This run uses the IHP SG13G2 PDK with a modified .lib file. The gates' delay, capacitance and power values were changed, so the results differ from those of the original IHP SG13G2. The other PDK files (.lef, .gds, wire RC) are unchanged.

<file path="config.mk">
export PLATFORM = ihp-sg13g2
export DESIGN_NAME = booth_iter_seq
export DESIGN_NICKNAME = d
export VERILOG_FILES = /design/src/rtl/booth_iter_seq.sv
export SDC_FILE = /design/constraint.sdc
export NUM_CORES = 1
export LEC_CHECK = 0
export ABC_AREA = 1
export BUFFER_PORTS_ARGS = -buffer_cell sg13g2_buf_2
export CAP_MARGIN = 10
export CORE_MARGIN = 20
export CORE_UTILIZATION = 55
export DETAILED_ROUTE_END_ITERATION = 16
export LIB_FILES = /design/modified/sg13g2_stdcell_typ_1p20V_25C.lib
export PLACE_DENSITY_LB_ADDON = 0.12
export SLEW_MARGIN = 10
export SYNTH_ARGS = -nofsm -noshare
export SYNTH_HDL_FRONTEND = slang
export SYNTH_SLANG_ARGS = --single-unit
</file>
<file path="constraint.sdc">
create_clock -name clk_i -period 3.6 [get_ports clk_i]
set_input_delay 0.18 -clock clk_i [delete_from_list [all_inputs] [get_ports clk_i]]
set_output_delay 0.18 -clock clk_i [all_outputs]
set_load 0.05 [all_outputs]
</file>
<file path="src/rtl/booth_iter_seq.sv">
// Iterative radix-4 Booth multiplier sequencer: drives a shared external Booth
// encoder for LENGTH/2 cycles and accumulates the shifted signed partial products.
module booth_iter_seq #(
   parameter int LENGTH = 32,
   parameter int CNT_W  = $clog2(LENGTH/2)
) (
   input  logic                  clk_i,
   input  logic                  rst_n_i,
   input  logic                  clear_i,
   input  logic                  in_valid_i,
   output logic                  in_ready_o,
   input  logic [LENGTH-1:0]     a_i,
   input  logic [LENGTH-1:0]     b_i,
   output logic [LENGTH-1:0]     pp_a_o,
   output logic [2:0]            pp_sel_o,
   input  logic [LENGTH+1:0]     pp_i,
   output logic                  out_valid_o,
   input  logic                  out_ready_i,
   output logic [2*LENGTH-1:0]   p_o,
   output logic                  busy_o
);

   typedef enum logic [1:0] {IDLE, BUSY, DONE} state_t;

   localparam logic [CNT_W-1:0] K_LAST = CNT_W'(LENGTH/2 - 1);

   state_t                state_q;
   logic [CNT_W-1:0]      k_q;
   logic [LENGTH-1:0]     a_q;
   logic [LENGTH-1:0]     b_q;
   logic [2*LENGTH-1:0]   acc_q;

   logic [LENGTH:0]       b_ext;
   logic [2*LENGTH-1:0]   pp_ext;

   // Appending a zero supplies the implicit B[-1]=0 for the first triplet.
   assign b_ext  = {b_q, 1'b0};
   assign pp_ext = {{(LENGTH-2){pp_i[LENGTH+1]}}, pp_i};

   assign pp_a_o      = a_q;
   assign pp_sel_o    = (state_q == BUSY) ? b_ext[{k_q, 1'b0} +: 3] : 3'b000;
   assign in_ready_o  = rst_n_i && (state_q == IDLE);
   assign out_valid_o = (state_q == DONE);
   assign p_o         = (state_q == DONE) ? acc_q : '0;
   assign busy_o      = (state_q != IDLE);

   // NOTE: all state lives in this one clocked block with non-blocking assignments,
   // so every register samples the pre-edge values of its neighbours.
   always_ff @(posedge clk_i) begin
      if (!rst_n_i) begin
         state_q <= IDLE;
         k_q     <= '0;
         a_q     <= '0;
         b_q     <= '0;
         acc_q   <= '0;
      end else if (clear_i) begin
         state_q <= IDLE;
         k_q     <= '0;
         acc_q   <= '0;
      end else begin
         unique case (state_q)
            IDLE: begin
               if (in_valid_i) begin
                  a_q     <= a_i;
                  b_q     <= b_i;
                  acc_q   <= '0;
                  k_q     <= '0;
                  state_q <= BUSY;
               end
            end
            BUSY: begin
               // Partial product k carries weight 4^k, i.e. a shift of 2k.
               acc_q <= acc_q + (pp_ext << {k_q, 1'b0});
               k_q   <= k_q + 1'b1;
               if (k_q == K_LAST) state_q <= DONE;
            end
            DONE: begin
               if (out_ready_i) state_q <= IDLE;
            end
            default: state_q <= IDLE;
         endcase
      end
   end

endmodule

</file>
<file path="ihp-sg13g2_excerpts/config.mk">
# Some lines of ihp-sg13g2/config.mk
# The design's config.mk overrides what is set with ?=.
export DONT_USE_CELLS += \
sg13g2_lgcp_1 \
sg13g2_sighold \
sg13g2_slgcp_1 \
sg13g2_dfrbp_2
export MIN_ROUTING_LAYER    ?= Metal2
export MAX_ROUTING_LAYER    ?= Metal5
</file>
<file path="ihp-sg13g2_excerpts/tech.lef">
# Some lines of ihp-sg13g2/lef/sg13g2_tech.lef
LAYER Metal2
  TYPE ROUTING ;
  DIRECTION VERTICAL ;
  PITCH 0.48 ;
  WIDTH 0.20 ;
END Metal2
LAYER Metal3
  TYPE ROUTING ;
  DIRECTION HORIZONTAL ;
  PITCH 0.42 ;
  WIDTH 0.20 ;
END Metal3
LAYER Metal4
  TYPE ROUTING ;
  DIRECTION VERTICAL ;
  PITCH 0.48 ;
  WIDTH 0.20 ;
END Metal4
LAYER Metal5
  TYPE ROUTING ;
  DIRECTION HORIZONTAL ;
  PITCH 0.42 ;
  WIDTH 0.20 ;
END Metal5
# Some lines of ihp-sg13g2/lef/sg13g2_stdcell.lef
SITE CoreSite
  CLASS CORE ;
  SIZE 0.48 BY 3.78 ;
END CoreSite
</file>
<file path="ihp-sg13g2_excerpts/setRC.tcl">
# Some lines of ihp-sg13g2/setRC.tcl
# Resistance in kohm and capacitance in pF, per um of wire. Final timing uses extracted values instead.
set_layer_rc -layer Metal2 -resistance 2.53519E-03 -capacitance 1.69121E-04
set_layer_rc -layer Metal3 -resistance 1.54329E-03 -capacitance 1.82832E-04
set_layer_rc -layer Metal4 -resistance 6.31424E-04 -capacitance 1.66454E-04
set_layer_rc -layer Metal5 -resistance 6.84051E-04 -capacitance 8.57431E-05
set_wire_rc -signal -resistance 2.07259E-03 -capacitance 1.73072E-04
set_wire_rc -clock -resistance 2.48603E-03 -capacitance 1.44812E-04
</file>
<file path="ihp-sg13g2_excerpts/modified/cells.lib">
/* modified .lib: these are not the original PDK's values */
/* Excerpt of the modified library that the flow read. It holds, for a selection of cell families,
   the type with the most instances after synthesis of the first run. It also covers part of the
   worst setup path after layout of the first run. Delay tables are given for some arcs of that
   path, cut to the rows and columns near its slews and loads. Where several tables fit an arc's
   edges, the slowest sets its delay; tables that set no delay on this path are left out. Further
   tables are examples, with their first few index points only. Other cells, attributes and tables
   are omitted. */
/* /design/modified/sg13g2_stdcell_typ_1p20V_25C.lib (modified) */
library (sg13g2_stdcell_typ_1p20V_25C) {
  delay_model : table_lookup;
  capacitive_load_unit (1,pf);
  leakage_power_unit : "1pW";
  time_unit : "1ns";
  voltage_unit : "1V";
  nom_voltage : 1.2;
  power_lut_template (POWER_7x7ds1) {
    variable_1 : input_transition_time;
    variable_2 : total_output_net_capacitance;
  }
  lu_table_template (TIMING_DELAY_7x7ds1) {
    variable_1 : input_net_transition;
    variable_2 : total_output_net_capacitance;
  }
  power_lut_template (passive_POWER_7x1ds1) {
    variable_1 : input_transition_time;
  }
  cell (sg13g2_a21oi_1) {
    area : 9.072;
    cell_leakage_power : 50.3699;
    pin (Y) {
      direction : "output";
      function : "!((A1*A2)+B1)";
      timing () {
        related_pin : "B1";
        timing_sense : negative_unate;
        timing_type : combinational;
        when : "(A1 * !A2)";
        cell_rise (TIMING_DELAY_7x7ds1) {
          index_1 ("0.0186, 0.0966, 0.174");
          index_2 ("0.001, 0.0234");
          values ( \
            "0.0274361, 0.110287", \
            "0.044314, 0.132134", \
            "0.0545989, 0.152968" \
          );
        }
      }
    }
    pin (A1) {
      direction : "input";
      capacitance : 0.00337559;
    }
    pin (A2) {
      direction : "input";
      capacitance : 0.00341543;
    }
    pin (B1) {
      direction : "input";
      capacitance : 0.00322368;
    }
  }
  cell (sg13g2_and2_1) {
    area : 9.072;
    cell_leakage_power : 81.1899;
    pin (X) {
      direction : "output";
      function : "(A*B)";
      timing () {
        related_pin : "A";
        timing_sense : positive_unate;
        timing_type : combinational;
        cell_rise (TIMING_DELAY_7x7ds1) {
          index_1 ("0.0186, 0.0966");
          index_2 ("0.001, 0.0234");
          values ( \
            "0.0331487, 0.067541", \
            "0.0492436, 0.0841225" \
          );
        }
      }
    }
    pin (A) {
      direction : "input";
      capacitance : 0.00244086;
    }
    pin (B) {
      direction : "input";
      capacitance : 0.00243468;
    }
  }
  cell (sg13g2_buf_1) {
    area : 7.2576;
    cell_leakage_power : 80.5314;
    pin (X) {
      direction : "output";
      function : "A";
      timing () {
        related_pin : "A";
        timing_sense : positive_unate;
        timing_type : combinational;
        cell_rise (TIMING_DELAY_7x7ds1) {
          index_1 ("0.0186, 0.0966, 0.174, 0.3294");
          index_2 ("0.0234, 0.039");
          values ( \
            "0.108396, 0.149358", \
            "0.140274, 0.181302", \
            "0.160532, 0.201482", \
            "0.190542, 0.231415" \
          );
        }
      }
    }
    pin (A) {
      direction : "input";
      capacitance : 0.00230866;
    }
  }
  cell (sg13g2_dfrbpq_1) {
    area : 48.9888;
    cell_leakage_power : 336.941;
    pin (Q) {
      direction : "output";
      function : "IQ";
      timing () {
        related_pin : "CLK";
        timing_sense : non_unate;
        timing_type : rising_edge;
        cell_rise (TIMING_DELAY_7x7ds1) {
          index_1 ("0.0186, 0.0966");
          index_2 ("0.0234, 0.039, 0.0648");
          values ( \
            "0.146227, 0.174816, 0.22225", \
            "0.171403, 0.200068, 0.247266" \
          );
        }
      }
    }
    pin (CLK) {
      direction : "input";
      capacitance : 0.00274198;
      internal_power () {
        rise_power (passive_POWER_7x1ds1) {
          index_1 ("0.0186, 0.0966, 0.174");
          values ( \
            "0.0131457, 0.012686, 0.0127174" \
          );
        }
      }
    }
    pin (D) {
      direction : "input";
      capacitance : 0.00140542;
    }
    pin (RESET_B) {
      direction : "input";
      capacitance : 0.00503579;
    }
    ff (IQ,IQN) {
      clear : "RESET_B'";
      clocked_on : "CLK";
      next_state : "D";
    }
  }
  cell (sg13g2_inv_1) {
    area : 5.4432;
    cell_leakage_power : 40.322;
    pin (Y) {
      direction : "output";
      function : "!(A)";
      timing () {
        related_pin : "A";
        timing_sense : negative_unate;
        timing_type : combinational;
        cell_rise (TIMING_DELAY_7x7ds1) {
          index_1 ("0.0186, 0.0966, 0.174");
          index_2 ("0.001, 0.0234");
          values ( \
            "0.0141896, 0.0585789", \
            "0.027485, 0.0878915", \
            "0.0341269, 0.111111" \
          );
        }
      }
    }
    pin (A) {
      direction : "input";
      capacitance : 0.0028101;
    }
  }
  cell (sg13g2_mux2_1) {
    area : 18.144;
    cell_leakage_power : 182.291;
    pin (X) {
      direction : "output";
      function : "(!S*A0)+(S*A1)";
      timing () {
        related_pin : "A1";
        timing_sense : positive_unate;
        timing_type : combinational;
        cell_fall (TIMING_DELAY_7x7ds1) {
          index_1 ("0.0186, 0.0966");
          index_2 ("0.001, 0.0234");
          values ( \
            "0.0562562, 0.0996254", \
            "0.0746315, 0.118573" \
          );
        }
      }
    }
    pin (A0) {
      direction : "input";
      capacitance : 0.00222444;
    }
    pin (A1) {
      direction : "input";
      capacitance : 0.00230769;
    }
    pin (S) {
      direction : "input";
      capacitance : 0.00404025;
    }
  }
  cell (sg13g2_nand2_1) {
    area : 7.2576;
    cell_leakage_power : 60.9342;
    pin (Y) {
      direction : "output";
      function : "!(A*B)";
      timing () {
        related_pin : "A";
        timing_sense : negative_unate;
        timing_type : combinational;
        cell_fall (TIMING_DELAY_7x7ds1) {
          index_1 ("0.0186, 0.0966");
          index_2 ("0.001, 0.0234");
          values ( \
            "0.0183911, 0.0757266", \
            "0.032288, 0.101015" \
          );
        }
      }
    }
    pin (A) {
      direction : "input";
      capacitance : 0.00259734;
    }
    pin (B) {
      direction : "input";
      capacitance : 0.00268031;
    }
  }
  cell (sg13g2_nor2_1) {
    area : 7.2576;
    cell_leakage_power : 36.4863;
    pin (Y) {
      direction : "output";
      function : "!(A+B)";
      internal_power () {
        related_pin : "B";
        rise_power (POWER_7x7ds1) {
          index_1 ("0.0186, 0.0966");
          index_2 ("0.001, 0.0234");
          values ( \
            "0.00188939, 0.00224278", \
            "0.00181883, 0.00202853" \
          );
        }
      }
    }
    pin (A) {
      direction : "input";
      capacitance : 0.00252376;
    }
    pin (B) {
      direction : "input";
      capacitance : 0.00242282;
    }
  }
  cell (sg13g2_nor3_2) {
    area : 16.3296;
    pin (Y) {
      direction : "output";
      function : "!(A+B+C)";
      timing () {
        related_pin : "C";
        timing_sense : negative_unate;
        timing_type : combinational;
        cell_rise (TIMING_DELAY_7x7ds1) {
          index_1 ("0.0186, 0.0966");
          index_2 ("0.001, 0.0468");
          values ( \
            "0.0236119, 0.129298", \
            "0.035459, 0.144248" \
          );
        }
      }
    }
    pin (A) {
      direction : "input";
      capacitance : 0.00478054;
    }
    pin (B) {
      direction : "input";
      capacitance : 0.00477399;
    }
    pin (C) {
      direction : "input";
      capacitance : 0.00462464;
    }
  }
  cell (sg13g2_o21ai_1) {
    area : 9.072;
    cell_leakage_power : 87.3816;
    pin (Y) {
      direction : "output";
      function : "!((A1+A2)*B1)";
      timing () {
        related_pin : "A2";
        timing_sense : negative_unate;
        timing_type : combinational;
        cell_rise (TIMING_DELAY_7x7ds1) {
          index_1 ("0.0186, 0.0966, 0.174");
          index_2 ("0.001, 0.0234");
          values ( \
            "0.0304116, 0.112509", \
            "0.0457066, 0.131036", \
            "0.0564418, 0.149133" \
          );
        }
      }
      internal_power () {
        related_pin : "B1";
        rise_power (POWER_7x7ds1) {
          index_1 ("0.0186, 0.0966");
          index_2 ("0.001, 0.0234, 0.039");
          values ( \
            "0.00117378, 0.00152972, 0.00152444", \
            "0.00106748, 0.00136613, 0.00139314" \
          );
        }
      }
    }
    pin (A1) {
      direction : "input";
      capacitance : 0.0028321;
    }
    pin (A2) {
      direction : "input";
      capacitance : 0.0028061;
    }
    pin (B1) {
      direction : "input";
      capacitance : 0.00269609;
    }
  }
  cell (sg13g2_or2_1) {
    area : 9.072;
    cell_leakage_power : 87.3202;
    pin (X) {
      direction : "output";
      function : "(A+B)";
      timing () {
        related_pin : "A";
        timing_sense : positive_unate;
        timing_type : combinational;
        cell_rise (TIMING_DELAY_7x7ds1) {
          index_1 ("0.0186, 0.0966, 0.174");
          index_2 ("0.001, 0.0234");
          values ( \
            "0.038893, 0.0844153", \
            "0.064536, 0.110419", \
            "0.0810729, 0.127556" \
          );
        }
      }
    }
    pin (A) {
      direction : "input";
      capacitance : 0.00227125;
    }
    pin (B) {
      direction : "input";
      capacitance : 0.00211335;
    }
  }
  cell (sg13g2_tiehi) {
    area : 7.2576;
    cell_leakage_power : 34.259;
    pin (L_HI) {
      direction : "output";
      function : "1";
    }
  }
  cell (sg13g2_xnor2_1) {
    area : 14.5152;
    cell_leakage_power : 95.4358;
    pin (Y) {
      direction : "output";
      function : "!(A^B)";
      timing () {
        related_pin : "A";
        timing_sense : non_unate;
        timing_type : combinational;
        cell_rise (TIMING_DELAY_7x7ds1) {
          index_1 ("0.0186, 0.0966, 0.174");
          index_2 ("0.001, 0.0234, 0.039");
          values ( \
            "0.0315497, 0.108121, 0.160281", \
            "0.0475239, 0.126778, 0.17915", \
            "0.0574474, 0.142893, 0.195717" \
          );
        }
      }
    }
    pin (A) {
      direction : "input";
      capacitance : 0.00489096;
    }
    pin (B) {
      direction : "input";
      capacitance : 0.00442683;
    }
  }
}
</file>
Results with the modified .lib:
## Cells and area after synthesis of the first run, for the excerpt's cell types

Cells by type:

| cell | count | area (um2) |
|---|---|---|
| nor2_1 | 339 | 2460.3 |
| o21ai_1 | 234 | 2122.8 |
| inv_1 | 215 | 1170.3 |
| nand2_1 | 166 | 1204.8 |
| dfrbpq_1 | 134 | 6564.5 |
| a21oi_1 | 132 | 1197.5 |
| buf_1 | 47 | 341.1 |
| xnor2_1 | 37 | 537.1 |
| and2_1 | 18 | 163.3 |
| nor3_2 | 14 | 228.6 |
| mux2_1 | 12 | 217.7 |
| or2_1 | 2 | 18.1 |
| tiehi | 1 | 7.3 |
| types not in the excerpt (25) | 368 | 4359.3 |
| all cells | 1719 | 20592.8 |

## Cell delays on the worst setup path of the routed design of the first run

Loads are pin plus wire capacitance. Wire resistance can move a delay away from a plain table lookup.

| start of the path | value |
|---|---|
| kind | flip-flop to flip-flop |
| clock arrival at the launching flip-flop | 0.3450 ns |

Arcs:

| cell | pins | edges | input wire delay (ns) | slew at the input (ns) | output load (pF) | arc delay (ns) |
|---|---|---|---|---|---|---|
| dfrbpq_1 | CLK to Q | rise to rise | 0.0000 | 0.0281 | 0.0273 | 0.1563 |
| buf_1 | A to X | rise to rise | 0.0001 | 0.0769 | 0.0365 | 0.1664 |
| buf_1 | A to X | rise to rise | 0.0004 | 0.1451 | 0.0320 | 0.1754 |
| buf_1 | A to X | rise to rise | 0.0004 | 0.1285 | 0.0327 | 0.1728 |
| buf_1 | A to X | rise to rise | 0.0006 | 0.1310 | 0.0261 | 0.1562 |
| buf_1 | A to X | rise to rise | 0.0002 | 0.1060 | 0.0270 | 0.1520 |
| nor2_1 | A to Y | rise to fall | 0.0004 | 0.1094 | 0.0034 | 0.0317 |
| a21oi_1 | B1 to Y | fall to rise | 0.0000 | 0.0196 | 0.0082 | 0.0542 |
| o21ai_1 | A2 to Y | rise to fall | 0.0001 | 0.0570 | 0.0099 | 0.0470 |
| mux2_1 | A1 to X | fall to fall | 0.0001 | 0.0424 | 0.0101 | 0.0795 |
| o21ai_1 | A2 to Y | fall to rise | 0.0001 | 0.0315 | 0.0087 | 0.0613 |
| nand2_1 | A to Y | rise to fall | 0.0001 | 0.0627 | 0.0066 | 0.0422 |
| [20 not listed] | n/a | n/a | n/a | n/a | n/a | n/a |
| nor2b_2 | A to Y | rise to fall | 0.0001 | 0.0312 | 0.0064 | 0.0155 |
| nor2b_2 | A to Y | fall to rise | 0.0001 | 0.0140 | 0.0142 | 0.0349 |
| nor2b_1 | A to Y | rise to fall | 0.0002 | 0.0379 | 0.0063 | 0.0208 |
| nor2b_2 | A to Y | fall to rise | 0.0000 | 0.0165 | 0.0128 | 0.0332 |
| nor2b_2 | A to Y | rise to fall | 0.0003 | 0.0351 | 0.0056 | 0.0154 |
| nor2b_2 | A to Y | fall to rise | 0.0000 | 0.0133 | 0.0126 | 0.0324 |
| nor2b_2 | A to Y | rise to fall | 0.0001 | 0.0346 | 0.0078 | 0.0169 |
| nor2_1 | B to Y | fall to rise | 0.0001 | 0.0149 | 0.0040 | 0.0265 |
| nor2b_1 | A to Y | rise to fall | 0.0000 | 0.0260 | 0.0052 | 0.0174 |
| nor3_2 | C to Y | fall to rise | 0.0000 | 0.0151 | 0.0062 | 0.0351 |
| nor2b_2 | A to Y | rise to fall | 0.0001 | 0.0433 | 0.0066 | 0.0173 |
| nor2b_2 | A to Y | fall to rise | 0.0000 | 0.0143 | 0.0049 | 0.0210 |

| end of the path | value |
|---|---|
| data arrival time | 2.5049 ns |
| data required time | 3.8713 ns |
| path slack | 1.3664 ns |

Results with the modified .lib:
==> flow_metrics.py, run 1 <==
metrics = {
    "run_status": {
        "status": "finished, violations left",
        "violations": "max-fanout violations",
    },
    "global_route": {
        "grt_pass1_wl_mm": 79.9,
        "grt_use_total_pct": 12.4,
        "grt_max_degree": 17,
        "overflow": 0,
        "grt_antenna_before_repair": 0,
        "grt_pass1_vias": 12300,
    },
    "synthesis": {
        "netlist_instances": 1719,
        "seq_area_frac_synth_pct": 31.9,
        "synth_top_cell_by_area": "dfrbpq_1",
        "ys_top_cells_by_area": "dfrbpq_1, nor2_1, o21ai_1",
        "ys_seq_elements": 134,
        "synth_area_um2": 20600,
        "ys_warn_count": 1,
        "yosysUniqueCellTypes": 38,
        "synth.avg_cell_area_um2": 12.0,
        "ys.flop_type": "dfrbpq_1",
        "synth_top_cell_area_share_pct": 31.9,
    },
    "pwr": {
        "pwr-share-seq_pct": 56.5,
        "powerDensity_nw_per_um2": 173,
        "combPwrFrac_pct": 11.4,
        "internal-power_mw": 3.51,
        "total_power_mw": 4.45,
        "peakVddDrop_mv": 6.70,
        "p_leak_nw": 507,
        "clkPwrFrac_pct": 32.1,
        "sw_frac_of_total_pct": 21.1,
        "p_switching_mw": 0.939,
    },
    "timing": {
        "setup_tns_ns": 0,
        "clock_skew_ns": 0.00827,
        "period_share_pct": 62.0,
        "timing.hold.ws_ns": 0.0561,
        "slew_viol_final": 0,
        "max-slew-margin-rel_pct": 90.4,
        "setup-violations-final": 0,
        "fmax_mhz": 448,
        "hold_viol": 0,
        "grt_setup_unrepaired": "false",
        "fanout_violations": 1,
        "timing.final.ws_setup_ns": 1.37,
        "tightest_slew_ns": 0.241,
        "fin_crit_ns": 2.23,
    },
    "detailed_routing": {
        "vias": 12600,
        "dr_wl_metal3_mm": 23.1,
        "routed_wl_mm": 51.9,
        "drc": 0,
        "route.metal4.wl_mm": 3.13,
        "initialDrtViolationCount": 843,
        "firstDrtPassIters": 5,
        "routed.top_layer": "Metal5",
        "postRouteAntennaNets": 0,
        "post_drt_via_cell_ratio": 5.70,
        "routedWlPerCell_um": 23.5,
        "metal2Wirelength_mm": 25.6,
    },
    "floorplan": {
        "io_pins": 205,
        "start_util_pct": 56.5,
        "die_area_um2": 54500,
        "tap_cells": 0,
        "core_um2": 36500,
        "rows": 50,
        "die_h_um": 234,
        "fp.dieW_um": 234,
    },
    "min_path": {
        "min_path_cells": 5,
        "min_path_type": "primary input to flip-flop",
        "min_to": "k_q[0]",
        "hp-start": "rst_n_i",
    },
    "clock_network": {
        "cts.sinks": 134,
        "cts.htree.levels": 5,
        "insertion_delay_ns": 0.35,
        "clockRootBuffer": "buf_8",
        "cts_tree": "done",
        "clk_pin_slew_ns": 0.03,
        "postCtsSetupBuffers": 0,
        "cts_buffers": 49,
        "cts_buffer_depth": 3,
    },
    "run": {
        "drv_cap": 0,
    },
    "layout": {
        "syn2layout_area_growth_pct": 25.0,
        "utilization_pct": 70.6,
        "diodes": 0,
        "final_cell_mix": "nor2_1, o21ai_1, inv_1",
        "design_area_um2": 25700,
        "nets": 2309,
        "final_common_cell": "nor2_1",
        "drive_above_1_share_pct": 16.5,
        "instances_no_fill": 2210,
        "fill_cells": 1820,
    },
    "worst_setup_path": {
        "cpPeakStageDelay_ns": 0.18,
        "crit_path_end_kind": "flip-flop",
        "worstPathMaxFanout": 8,
        "worst-r2r-cell-count": 43,
        "crit_slowest_cell": "buf_1",
        "reg2reg_from": "k_q[0]",
        "cp_data_required_time_ns": 3.87,
        "cp.arrival_ns": 2.50,
        "cp_common_cell": "nor2b_2",
        "critPathLaunchType": "flip-flop",
        "reg2reg_to": "acc_q[62]",
        "crit_type": "flip-flop to flip-flop",
        "crit_family": "simple AND/OR/NAND/NOR gates",
        "path_buf_inv": 5,
        "r2r_setup_slack_ns": 1.37,
    },
    "place": {
        "dp_hpwl_mm": 39.7,
        "finalWeightedCongestion": 0.583,
        "dpl.cell_count": 2086,
        "pre_cts_slack_ns": 1.41,
        "io_buffers": 204,
        "dpl_cell_area_um2": 23100,
    },
}
## per-layer routing
metal | vias to the layer above | GRT usage, %
Metal3 | 485 | 19.7
Metal4 | 4 | 0.457
Metal2 | 5645 | 30.5
Metal1 | 6467 | -
Metal5 | - | 0
## worst min-delay path, delay by kind of cell
| family | cells | cell delay (ns) |
|---|---|---|
| buffers and inverters | 2 | 0.11 |
| and+or+nand+nor | 1 | 0.05 |
| AOI/OAI and AO/OA | 2 | 0.05 |
## worst max-delay path by stage
stage | slack, ns | startpoint | end | cells after the start
after floorplan | 2.10 | k_q[0] | acc_q[62] | 49
after CTS | 1.38 | k_q[0] | acc_q[62] | 43
after global routing | 1.12 | k_q[0] | acc_q[62] | 43
after global placement | 1.46 | k_q[3] | acc_q[62] | 32
after detailed placement | 1.41 | k_q[0] | acc_q[62] | 43
final | 1.37 | k_q[0] | acc_q[62] | 43
## synthesized netlist by cell type (all sizes together) (8+ instances only)
| library cell | count |
|---|---|
| a21o | 8 |
| mux2 | 12 |
| dfrbpq | 134 |
| a22oi | 66 |
| xor2 | 14 |
| nand3 | 8 |
| a21oi | 135 |
| nand2 | 173 |
| nor2b | 111 |
| nand2b | 29 |
| inv | 222 |
| nor2 | 369 |
| xnor2 | 37 |
| buf | 93 |
| o21ai | 234 |
| a221oi | 9 |
| and2 | 19 |
| nor3 | 33 |
## power groups by stage
| stage | clock network [mW] | logic [mW] | registers (mW) |
|---|---|---|---|
| after detailed placement | 0 | 0.453 | 2.53 |
| after global routing | 1.51 | 0.563 | 2.52 |
| after global placement | 0 | 0.446 | 2.53 |
| after CTS | 1.44 | 0.490 | 2.51 |
| after floorplan | 0 | 0.289 | 2.56 |
| final | 1.43 | 0.509 | 2.51 |
## flip-flops by register name, indices dropped and copies added (netlist names)
register	cells
acc_q	64
state_q	2
k_q	4
b_q	32
pp_a_o	32
## cell type report
| class | count | area (µm²) | area share [%] |
|---|---|---|---|
| multi-input combinational | 1269 | 11600 | 45.0 |
| sequential | 134 | 6560 | 25.5 |
| timing repair buffer | 396 | 3870 | 15.0 |
| clock buffer | 49 | 1500 | 5.84 |
| inverter | 222 | 1220 | 4.76 |
| tie | 134 | 973 | 3.78 |
| clock inverter | 6 | 32.7 | 0.127 |
## logic make-up after synthesis
logic type	count (synthesis)	share of synthesized area (%)
other	1	0.0352
AOI/OAI and AO/OA	452	20.9
DFF	134	31.9
xor gates and xnor gates	51	3.59
and+or+nand+nor	754	30.6
buffers and inverters	315	11.9
muxes	12	1.06
## repair_timing
item,in CTS,in global routing
gates resized for setup,0,0
hold buffers,69,0
hold endpoints to repair,71,0
Power figures use the tool's default switching activity.
==> run 2, diff against run 1 <==
Settings changed: ABC_AREA 1 to 0.
Clock period 3.6 ns to 1.85 ns, I/O delays scaled along.
Results with the modified .lib:
==> run 2 against run 1 <==
Net effect: the run ends with max-fanout violations, negative setup slack unresolved; first-iteration DRC count is 18% higher; sequential power is 93% higher; utilization is 0.62 points lower; combinational power is 120% higher; clock-buffer cell count stayed put; worst setup slack worse by 1.5 ns; wire length is 28% higher; flip-flop and latch count stayed put; final area is 23% higher; critical endpoint is now acc_q[63]; largest cell class unchanged.
==> flow_metrics.py, run 2 <==
metrics = {
    "run_status": {
        "status": "finished, violations left",
        "violations": "max-fanout violations, negative setup slack",
    },
    "synthesis": {
        "ys.flop_type": "dfrbpq_1",
        "seq_area_frac_synth_pct": 26.0,
        "ys_warn_count": 1,
        "yosys-top-cells-count": "nor2_1, buf_1, and2_1",
        "netlist_instances": 1820,
        "ys_top_cells_by_area": "dfrbpq_1, mux2_1, mux4_1",
        "synth_most_common_cell": "nor2_1",
        "synth_top_cell_area_share_pct": 26.0,
        "synth.avg_cell_area_um2": 13.9,
        "synth_area_um2": 25300,
        "yosysUniqueCellTypes": 39,
        "synth_top_cell_by_area": "dfrbpq_1",
        "ys_seq_elements": 134,
    },
    "detailed_routing": {
        "drc": 0,
        "postRouteAntennaNets": 0,
        "post_drt_via_cell_ratio": 6.12,
        "vias": 14700,
        "routed_wl_mm": 66.3,
        "routedWlPerCell_um": 27.6,
        "initialDrtViolationCount": 997,
        "firstDrtPassIters": 5,
    },
    "floorplan": {
        "rows": 56,
        "start_util_pct": 55.8,
        "tap_cells": 0,
        "io_pins": 205,
        "fp.dieW_um": 254,
        "die_area_um2": 64700,
        "die_h_um": 254,
        "core_um2": 45300,
    },
    "layout": {
        "diodes": 0,
        "nets": 2503,
        "utilization_pct": 70.0,
        "final_common_cell": "buf_1",
        "drive_above_1_share_pct": 15.1,
        "largest_reg_flops": 64,
        "final_cell_mix": "buf_1, buf_2, nor2_1",
        "largest-register": "acc_q",
        "instances_no_fill": 2404,
        "syn2layout_area_growth_pct": 25.4,
        "design_area_um2": 31700,
    },
    "place": {
        "io_buffers": 204,
        "dp_hpwl_mm": 49.4,
        "dpl_cell_area_um2": 28500,
        "finalWeightedCongestion": 0.584,
        "dpl.cell_count": 2250,
        "pre_cts_slack_ns": -0.195,
    },
    "timing": {
        "period_share_pct": 105,
        "timing.hold.ws_ns": 0.0840,
        "fanout_violations": 1,
        "hold_viol": 0,
        "max-slew-margin-rel_pct": 84.8,
        "grt_setup_unrepaired": "true",
        "setup-violations-final": 11,
        "tightest_slew_ns": 0.382,
        "timing.final.ws_setup_ns": -0.0951,
        "slew_viol_final": 0,
        "clock_skew_ns": 0.0110,
        "fin_crit_ns": 1.95,
        "fmax_mhz": 514,
        "setup_tns_ns": -0.633,
    },
    "global_route": {
        "grt_pass1_vias": 14400,
        "grt_max_degree": 17,
        "grt_pass1_wl_mm": 101,
        "grt_antenna_before_repair": 0,
        "grt_use_total_pct": 13.2,
        "overflow": 0,
    },
    "worst_setup_path": {
        "worstPathMaxFanout": 7,
        "worst-r2r-cell-count": 23,
        "crit_path_end_kind": "flip-flop",
        "reg2reg_from": "k_q[1]",
        "cp.arrival_ns": 2.21,
        "crit_slowest_cell": "dlygate4sd3_1",
        "cp_common_cell": "buf_2",
        "critPathLaunchType": "primary input",
        "crit_family": "buffers and inverters",
        "path_buf_inv": 7,
        "cp_data_required_time_ns": 2.12,
        "cpPeakStageDelay_ns": 0.35,
        "reg2reg_to": "acc_q[59]",
        "crit_type": "primary input to flip-flop",
        "r2r_setup_slack_ns": -0.1,
        "critical_path.cell_chain": "dlygate4sd3_1, buf_2, buf_2, inv_1, o21ai_1, buf_1, nand4_1, o21ai_1, nor4_2, a221oi_1, buf_2, o21ai_1, nand3_1, and3_2, nor4_1, nor4_2, a221oi_1, a221oi_1, buf_2, a22oi_1, xor2_1, and3_1, or3_1",
        "crit_cells": 23,
    },
    "min_path": {
        "min_path_cells": 6,
        "min_path_type": "primary input to flip-flop",
        "hp-start": "pp_i[1]",
        "min_to": "acc_q[1]",
    },
    "clock_network": {
        "cts_buffers": 49,
        "cts.htree.levels": 5,
        "clockRootBuffer": "buf_8",
        "cts_buffer_depth": 3,
        "insertion_delay_ns": 0.35,
        "cts.sinks": 134,
        "cts_tree": "done",
        "clk_pin_slew_ns": 0.02,
    },
    "pwr": {
        "total_power_mw": 8.84,
        "powerDensity_nw_per_um2": 279,
        "p_leak_nw": 668,
        "peakVddDrop_mv": 5.98,
    },
    "run": {
        "drv_cap": 0,
    },
}
run 2: cell types whose count changed after synthesis, sizes merged, moves of 100 or more:
cell / previous run / this run
and2: 19 / 180
buf: 93 / 295
inv: 222 / 55
mux2: 12 / 143
nor2: 369 / 203
o21ai: 234 / 134
run 2: metal layers:
layer   part of all wire [%]  GRT usage [%]  wire, µm  vias up
Metal1                     -              -         -     7353
Metal2                    51           33.4     34000     6734
Metal4                   5.9          0.563      3940        7
Metal5                  0.12              0        77        -
Metal3                    43           20.3     28300      614
run 2: how the worst max path moves through the flow:
stage / startpoint / to
after detailed placement: k_q[1] / acc_q[61]
after global routing: k_q[1] / acc_q[59]
final: pp_i[0] / acc_q[63]
after floorplan: k_q[0] / acc_q[63]
after global placement: k_q[1] / acc_q[61]
after CTS: k_q[1] / acc_q[60]
run 2: worst register-to-register path: stages (launching register included):
cell,delay [ns]
dfrbpq_2,0.15
buf_8,0.10
buf_8,0.08
mux4_1,0.13
mux2_1,0.09
buf_1,0.08
nor2_1,0.06
o21ai_1,0.05
a221oi_1,0.10
nor3_1,0.03
or2_1,0.08
nand3_1,0.04
nand4_1,0.13
buf_1,0.10
nor4_1,0.08
nor4_2,0.04
a221oi_1,0.11
a221oi_1,0.07
buf_2,0.11
buf_1,0.08
xor2_1,0.06
o21ai_1,0.05
nand2_1,0.03
o21ai_1,0.02
run 2: kinds of logic after synthesis:
family | count (synthesis) | share of synthesized area [%]
AND/OR/NAND/NOR | 708 | 24.6
buffers and inverters | 350 | 12.2
AO/OA/AOI/OAI | 346 | 14.2
multiplexers | 194 | 17.9
flip-flops | 134 | 26.0
XOR/XNOR | 87 | 4.99
other | 1 | 0.0287
run 2: what timing repair did:
item / 4_1_cts / 5_1_grt
hold endpoints to repair: 71 / 0
cloned: 0 / 0
pin swaps: 14 / 16
endpoints found under the setup margin: 20 / 27
hold buffers: 74 / 0
resized for setup: 38 / 13
setup buffers: 16 / 10
run 2: cell type report:
cell class              instances  area [µm²]
clock buffers                  49        1500
clock inverters                 6        32.7
fillers                      2197       13600
inverters                      55         318
multi-input cells            1335       15700
flip-flops and latches        134        6570
tie cells                     134         973
repair buffers                691        6580
run 2: where the power goes:
group	total, mW	switching (mW)	internal [mW]
clock network	2.86	1.21	1.65
registers	4.85	0.0500	4.80
logic	1.13	0.653	0.473
==> run 3, diff against run 2 <==
==> constraint.sdc (replaced) <==
create_clock -name clk_i -period 1.85 [get_ports clk_i]
set_input_delay 0.37 -clock clk_i [delete_from_list [all_inputs] [get_ports clk_i]]
set_output_delay 0.37 -clock clk_i [all_outputs]
set_load 0.05 [all_outputs]
Results with the modified .lib:
==> run 3 against run 2 <==
Net effect: the flow still finishes with violations (max-fanout violations, negative setup slack); utilization down 1.6 points; power down 1.2%; global-route usage down 1.3 points; clock-buffer cell count unchanged; fmax down 0.46%; sequential power about the same; critical path depth down 2; critical endpoint is now acc_q[48]; largest cell class unchanged; largest power group unchanged; highest routed layer unchanged.
==> flow_metrics.py, run 3 (synthesis gave the netlist of run 2 again) <==
metrics = {
    "run_status": {
        "status": "finished, violations left",
        "violations": "max-fanout violations, negative setup slack",
    },
    "worst_setup_path": {
        "crit_type": "flip-flop to flip-flop",
        "cp_data_required_time_ns": 2.12,
        "critPathLaunchType": "flip-flop",
        "cp.arrival_ns": 2.22,
        "worstPathMaxFanout": 6,
        "crit_path_end_kind": "flip-flop",
    },
    "layout": {
        "instances_no_fill": 2360,
        "final_cell_mix": "buf_1, buf_2, nor2_1",
        "largest-register": "acc_q",
        "diodes": 0,
        "multi_input_area_um2": 15800,
        "largest_reg_flops": 64,
        "nets": 2459,
        "fill_cells": 2331,
        "design_area_um2": 31000,
        "register_area_um2": 6570,
        "final_common_cell": "buf_1",
        "utilization_pct": 68.3,
        "syn2layout_area_growth_pct": 22.5,
        "drive_above_1_share_pct": 17.0,
    },
    "clock_network": {
        "cts.sinks": 134,
        "cts_buffers": 49,
        "clk_pin_slew_ns": 0.02,
        "clockRootBuffer": "buf_8",
        "insertion_delay_ns": 0.35,
        "cts_tree": "done",
        "cts_buffer_depth": 3,
        "hold_buffers": 0,
        "cts.htree.levels": 5,
    },
    "timing": {
        "grt_setup_unrepaired": "true",
        "hold_viol": 0,
        "setup_tns_ns": -1.01,
        "max-slew-margin-rel_pct": 89.5,
        "timing.hold.ws_ns": 0.159,
        "fin_crit_ns": 1.95,
        "fanout_violations": 1,
        "period_share_pct": 106,
        "slew_viol_final": 0,
        "timing.final.ws_setup_ns": -0.104,
        "setup-violations-final": 13,
        "tightest_slew_ns": 0.263,
        "fmax_mhz": 512,
        "clock_skew_ns": 0.00986,
    },
    "floorplan": {
        "tap_cells": 0,
        "die_h_um": 254,
        "start_util_pct": 55.8,
        "io_pins": 205,
        "core_um2": 45300,
        "rows": 56,
        "fp.dieW_um": 254,
        "die_area_um2": 64700,
    },
    "global_route": {
        "overflow": 0,
        "grt_antenna_before_repair": 0,
        "grt_pass1_wl_mm": 91.1,
        "grt_max_degree": 17,
        "grt_use_total_pct": 11.9,
        "grt_pass1_vias": 13600,
    },
    "pwr": {
        "combPwrFrac_pct": 12.1,
        "powerDensity_nw_per_um2": 282,
        "p_leak_nw": 673,
        "peakVddDrop_mv": 14.5,
        "internal-power_mw": 6.88,
        "pwr-share-seq_pct": 55.4,
        "clkPwrFrac_pct": 32.5,
        "sw_frac_of_total_pct": 21.2,
        "p_switching_mw": 1.85,
    },
    "run": {
        "drv_cap": 0,
    },
    "place": {
        "dp_hpwl_mm": 49.3,
        "io_buffers": 204,
        "finalWeightedCongestion": 0.592,
        "dpl.cell_count": 2266,
        "dpl_cell_area_um2": 28700,
    },
    "detailed_routing": {
        "metal2Wirelength_mm": 29.8,
        "vias": 14200,
        "postRouteAntennaNets": 0,
        "routedWlPerCell_um": 25.8,
        "drc": 0,
        "post_drt_via_cell_ratio": 6.01,
        "dr_wl_metal3_mm": 27.9,
        "routed_wl_mm": 61.0,
        "firstDrtPassIters": 6,
        "initialDrtViolationCount": 944,
        "route.metal4.wl_mm": 3.19,
    },
    "min_path": {
        "min_path_type": "primary input to flip-flop",
    },
}
-- run 3: changes by cell type in the layout (fill, tap and decap cells not counted), moves of 5 or more --
| cell | delta |
|---|---|
| buf_1 | +15 |
| buf_2 | +7 |
| buf_8 | +5 |
| dlygate4sd3_1 | -74 |
| mux2_1 | -12 |
| mux2_2 | +12 |
| nor3_1 | -6 |
| nor3_2 | +6 |
-- run 3: power by group through the flow --
stage	Sequential, mW	Combinational [mW]	Clock [mW]
2_1_floorplan	4.90	0.703	0
3_3_place_gp	4.88	0.979	0
3_5_place_dp	4.88	1.00	0
4_1_cts	4.84	1.01	2.87
5_1_grt	4.85	1.15	3.02
6_report	4.84	1.05	2.84
-- run 3: cell type report --
class                      count  area share, %
clock buffer                  49           4.86
clock inverter                 6          0.105
inverter                      55           1.03
multi-input combinational   1335           51.1
sequential                   134           21.2
tie                          134           3.14
timing repair buffer         647           18.5
-- run 3: through the flow --
| stage | power [mW] | worst slack, ns |
|---|---|---|
| 2_1_floorplan | 5.61 | -0.168 |
| 3_3_place_gp | 5.86 | -0.234 |
| 3_5_place_dp | 5.88 | -0.300 |
| 4_1_cts | 8.73 | -0.0790 |
| 5_1_grt | 9.02 | -0.219 |
| 6_report | 8.74 | -0.104 |
-- run 3: worst max-delay path, cell delays in order (launching register included) --
cell and delay, ns:
dfrbpq_2 0.17, buf_8 0.10, buf_8 0.06, mux4_1 0.13
mux2_2 0.08, a22oi_1 0.13, buf_2 0.12, inv_2 0.03
a221oi_1 0.10, o21ai_1 0.07, and2_1 0.04, a21o_1 0.09
o21ai_1 0.10, nand4_1 0.10, a21oi_2 0.09, buf_2 0.09
o21ai_1 0.07, buf_1 0.08, o21ai_1 0.07, xor2_1 0.07
a21oi_1 0.04, nor3_1 0.04
-- run 3: per-layer routing --
metal / share of wire (%) / track usage, %
Metal4: 5.2 / 0.208
Metal3: 46 / 20.0
Metal2: 49 / 28.4
Metal5: 0.079 / 0
-- run 3: final timing paths --
| path | start | end | slack [ns] | cells after the start |
|---|---|---|---|---|
| worst max-delay path | k_q[1] | acc_q[48] | -0.10 | 21 |
| worst min-delay path | rst_n_i | pp_a_o[11] | 0.16 | 2 |
| worst max register to register | k_q[1] | acc_q[48] | -0.10 | 21 |
| worst min register to register | acc_q[59] | acc_q[59] | 0.20 | 2 |
-- run 3: what timing repair did --
action	CTS	global route
setup buffers	9	32
pin swaps	9	62
setup endpoints to repair	16	30
gates resized for setup	18	70
gates cloned	0	0
